`src/rtl/somador_completo.sv`:
```
// Parameterizable ripple-carry full adder with combinational sum/carry/propagate/generate
// outputs and a registered, valid-flagged copy of the result for pipelined consumers.
module somador_completo #(
  parameter int WIDTH = 1
) (
  input  logic             clk,
  input  logic             rst_n,
  input  logic             en,
  input  logic [WIDTH-1:0] A,
  input  logic [WIDTH-1:0] B,
  input  logic             Cin,
  output logic [WIDTH-1:0] R,
  output logic             Cout,
  output logic [WIDTH-1:0] P,
  output logic [WIDTH-1:0] G,
  output logic [WIDTH-1:0] R_q,
  output logic             Cout_q,
  output logic             valid_q
);

  // Bit-serial ripple: the carry is a scalar local, so no signal feeds back on itself.
  function automatic logic [WIDTH:0] ripple_add(
    input logic [WIDTH-1:0] a,
    input logic [WIDTH-1:0] b,
    input logic             c_in
  );
    logic [WIDTH-1:0] s;
    logic             c;
    c = c_in;
    s = '0;
    for (int i = 0; i < WIDTH; i++) begin
      s[i] = a[i] ^ b[i] ^ c;
      c    = (a[i] & b[i]) | (c & (a[i] ^ b[i]));
    end
    return {c, s};
  endfunction

  logic [WIDTH:0]   sum_s;
  logic [WIDTH-1:0] sum_d, sum_q;
  logic             carry_d, carry_q;
  logic             vld_d, vld_q;

  // Combinational adder path, independent of clock and reset.
  always_comb begin
    sum_s = ripple_add(A, B, Cin);
    R     = sum_s[WIDTH-1:0];
    Cout  = sum_s[WIDTH];
    P     = A ^ B;
    G     = A & B;
  end

  // Next-state for the result registers: capture on en, otherwise hold and drop valid.
  always_comb begin
    sum_d   = sum_q;
    carry_d = carry_q;
    vld_d   = 1'b0;
    if (en) begin
      sum_d   = R;
      carry_d = Cout;
      vld_d   = 1'b1;
    end else begin
      sum_d   = sum_q;
      carry_d = carry_q;
      vld_d   = 1'b0;
    end
  end

  // Result registers with asynchronous clear.
  always_ff @(posedge clk or negedge rst_n) begin
    if (!rst_n) begin
      sum_q   <= '0;
      carry_q <= 1'b0;
      vld_q   <= 1'b0;
    end else begin
      sum_q   <= sum_d;
      carry_q <= carry_d;
      vld_q   <= vld_d;
    end
  end

  assign R_q     = sum_q;
  assign Cout_q  = carry_q;
  assign valid_q = vld_q;

endmodule

```
`config.mk`:
```
export PLATFORM = ihp-sg13g2
export DESIGN_NAME = somador_completo
export DESIGN_NICKNAME = d
export VERILOG_FILES = /design/src/rtl/somador_completo.sv
export SDC_FILE = /design/constraint.sdc
export NUM_CORES = 1
export LEC_CHECK = 0
export BUFFER_PORTS_ARGS = -buffer_cell sg13g2_buf_4
export CORE_AREA = 25 25 88 91
export CTS_BUF_LIST = sg13g2_buf_4
export DETAILED_ROUTE_END_ITERATION = 10
export DIE_AREA = 0 0 113 116
export SLEW_MARGIN = 20
export SYNTH_ARGS = -nofsm -noshare
export SYNTH_HDL_FRONTEND = slang
export SYNTH_SLANG_ARGS = --single-unit
```
`constraint.sdc`:
```
create_clock -name clk -period 0.9 [get_ports clk]
set_clock_uncertainty 0.2 [all_clocks]
set_input_delay 0.135 -clock clk [delete_from_list [all_inputs] [get_ports clk]]
set_output_delay 0.135 -clock clk [all_outputs]
set_load 0.02 [all_outputs]
```
After elaboration in Yosys (flattened, before gate mapping)
Cells that the tools add are included.
W data, S select, Z words.
{ "op_classes": {"n_mux": 1, "bitwise": 5} }
{ "ops": {"columns": ["op", "count"], "rows": [
  ["$and A1 B1 Y1", 2],
  ["$xor A1 B1 Y1", 2],
  ["$mux W1", 1],
  ["$or A1 B1 Y1", 1]
]} }
{ "word_totals": {"regBits": 3, "inputBits": 6, "output_inout_bits": 7, "word_cells": 9} }

Depth between registers and ports, before layout
{ "logic_depth": {"word_depth": 3, "depth_mapped": 3, "ltp_nobuf": 3} }

Worst setup path after synthesis
OpenSTA, ideal clock, no wires.
{ "synth_timing": {"path_kind": "input-to-reg", "start": "in A", "end": "reg sum_q, in the netlist R_q", "setup_time_ps": 121, "arrival_time_ps": 750, "required_ps": 579, "slack_ps": -171, "path_stages": 3, "n_path_buf": 0, "cell_sequence": "xor2_1 > xor2_1 > mux2_1"} }
{ "synth_via": {"elab_chain_cells": 2} }
{ "synth_rtl": {"columns": ["element", "line_no", "source"], "rows": [
  ["start, declared", "9", "input logic [WIDTH-1:0] A,"],
  ["$xor A1 B1 Y1 (2 in a row)", "32", "s[i] = a[i] ^ b[i] ^ c;"],
  ["named net R", "12", "output logic [WIDTH-1:0] R,"],
  ["end signal, assigned", "75", "sum_q <= sum_d;"],
  ["end, declared", "39", "logic [WIDTH-1:0] sum_d, sum_q;"]
]} }
The timed path passes the listed nets, and every way through them passes these cells.
A chain may end at the register's enable or synchronous reset.

Final worst setup path
{ "layout_timing": {"start": "in A", "end": "out R"} }
{ "layout_via": {"elab_chain_cells": 2} }
{ "layout_rtl": {"columns": ["element", "line_no"], "rows": [
  ["$xor A1 B1 Y1 (2 in a row)", "32"],
  ["end, declared", "12"]
]} }
Every way passes these cells.

==> results.yml <==
power:
  p_seq_frac: 0.405
  leakagePower_nw: 219
  p_clk_frac: 0.341
  intPower_w: 0.000400
  p_comb_frac: 0.254
  vdd_drop_max_uv: 752
  power_density_nw_per_um2: 840
  p_sw_w: 0.000101
  sw_frac_of_total: 0.202
final_layout:
  fin_util: 0.149
  fin_nets: 40
  syn_to_final_growth_pct: 144
  n_antenna_cell: 0
  final_layout_size_suffix_gt1_frac: 0.455
logic_synthesis:
  synth_top_flop_cell: "dfrbpq_1"
  yosysWarningCount: 1
  synthTopCellsByArea: "dfrbpq_1 60%, mux2_1 15%, xor2_1 12%, nor2_1 5.9%, a21oi_1 3.7%"
  synth_cell_types: 6
  yosys.cell_count.top_type: "dfrbpq_1"
  synthCells: 11
  yosys-top-cells-count: "3 x dfrbpq_1, 2 x mux2_1, 2 x nor2_1, 2 x xor2_1"
  synth_top_area_frac: 0.600
  synth_nets: 17
  synth.largest_area_cell: "dfrbpq_1"
  ys_seq_area_frac: 0.600
  syn_area_um2: 245
  synth-seq-cells: 3
  syn_area_per_cell_um2: 22.3
hold_path:
  hp-class: "reg2reg"
  hp-start: "Cout_q"
sta:
  max-slew-margin-rel: 0.962
  fin_ws_ns: -0.00390
  drv_fanout: 0
  fin_crit_ns: 0.904
  worst_slew_pin_slew_ns: 0.0951
  min_period_over_period: 1.00
  slew_viol_final: 0
  fmax_ghz: 1.11
  rsz0062_at_grt: "true"
  setup_viol: 1
  hold_slack_ns: 0.122
  hold_viol: 0
floorplanning:
  die_area_um2: 13100
  rows: 17
  tap_cells: 0
  die_y_um: 116
  core_area_um2: 4010
  start_util: 0.0611
  die_w_um: 113
  ios: 13
placement:
  io_buffers: 12
  post-place-ws_ns: -0.0859
  gp_congestion: 0.512
worst_setup_path:
  cp-end-kind: "output port"
  rrSetupSlack_ns: 0.30
  r2r_start: "R_q"
  startpoint: "A"
  path_max_fanout: 2
  crit_arrival_ns: 0.57
  critPathKind: "in2out"
  crit_required_ns: 0.56
  startpoint_type: "input port"
status:
  status: "finished, violations left"
  violations: "negative setup slack"
global_routing:
  overflow: 0
  grt_max_degree: 4
  first_global_vias: 179
  antenna_found_initial: 0
  grt_pass1_wl_mm: 1.40
  grt_util_all_layers: 0.0111
cts:
  root_buffer: "buf_4"
  cts_tree: "done"
  htreeDepth: 1
  clk_latency_ns: 0.15
  path_clk_slew_ns: 0.03
  cts_buffer_depth: 2
  cts_inserted_buffers: 3
  clkSinkCount: 3
flow_run:
  drv_cap: 0
detailed_routing:
  drtAntennaViolNets: 0
  wl_per_cell_um: 28.2
  drt_iter0_drc: 3
  first_pass_iters: 2
  viasPerCell: 4.48
  wl_um: 932
  drc: 0
  vias: 148
-- sequential cells by signal, indices dropped and copies added (netlist names) --
register,count
Cout_q,1
R_q,1
valid_q,1
-- cell families (layout without fill, tap and decap cells) --
group / count (synthesis) / count (layout) / synth area share
compound gates: 1 / 1 / 0.0370
xor+xnor: 2 / 2 / 0.119
flops: 3 / 3 / 0.600
mux: 2 / 2 / 0.148
buf+inv: 0 / 22 / 0
simple gates: 3 / 3 / 0.0963
-- cells in the final DEF, fill, tap and decap left out --
master          n
buf_4          11
a21oi_1         1
dlygate4sd3_1   2
buf_16          2
nor2_2          1
nor2_1          1
and2_1          1
mux2_1          2
xor2_1          2
inv_1           1
buf_8           1
buf_1           5
dfrbpq_1        3
-- metal layers --
layer / vias to the layer above / global-route usage / wire [um]
Metal5: - / 0 / 0
Metal4: 0 / 0 / 0
Metal2: 65 / 0.0193 / 330
Metal1: 83 / - / -
Metal3: 0 / 0.0244 / 601
-- repair_timing --
action                     in CTS  in global routing
hold buffers                    2                  0
hold endpoints to repair        6                  0
gates resized for setup         5                  1
setup endpoints to repair       2                  5
setup buffers                   2                  1
pin swaps                       2                  2
-- power by group through the flow --
stage               Sequential [W]  Combinational [W]  Clock (W)
floorplan                 0.000212          0.0000285          0
global placement          0.000204           0.000102          0
detailed placement        0.000205           0.000104          0
CTS                       0.000204           0.000127   0.000176
global route              0.000205           0.000137   0.000189
finish                    0.000203           0.000127   0.000171
-- stage by stage --
step                setup TNS, ns  total power (W)  instance area [um^2]  instances
floorplan                  -0.216         0.000241                   245         11
global placement           -0.121         0.000306                   441         26
detailed placement         -0.195         0.000309                   441         26
CTS                       -0.0172         0.000506                   602         34
global route              -0.0592         0.000531                   597         33
finish                   -0.00390         0.000501                   597         33
-- final timing paths --
kind / endpoint / depth (start not counted)
max: R / 4
min: Cout_q / 1
max reg2reg: R_q / 1
min reg2reg: Cout_q / 1
max in group asynchronous: valid_q / 2
min in group asynchronous: Cout_q / 2
-- final cells by class --
class / count / area, um^2
clock buffer: 3 / 43.5
clock inverter: 1 / 5.44
multi-input combinational: 8 / 102
fill: 300 / 3410
sequential: 3 / 147
timing repair buffer: 18 / 299
-- critical path: stages --
cell and delay, ns:
buf_16 0.05, xor2_1 0.12, xor2_1 0.14, buf_4 0.13
No activity file was read; power rests on OpenSTA's default activity.
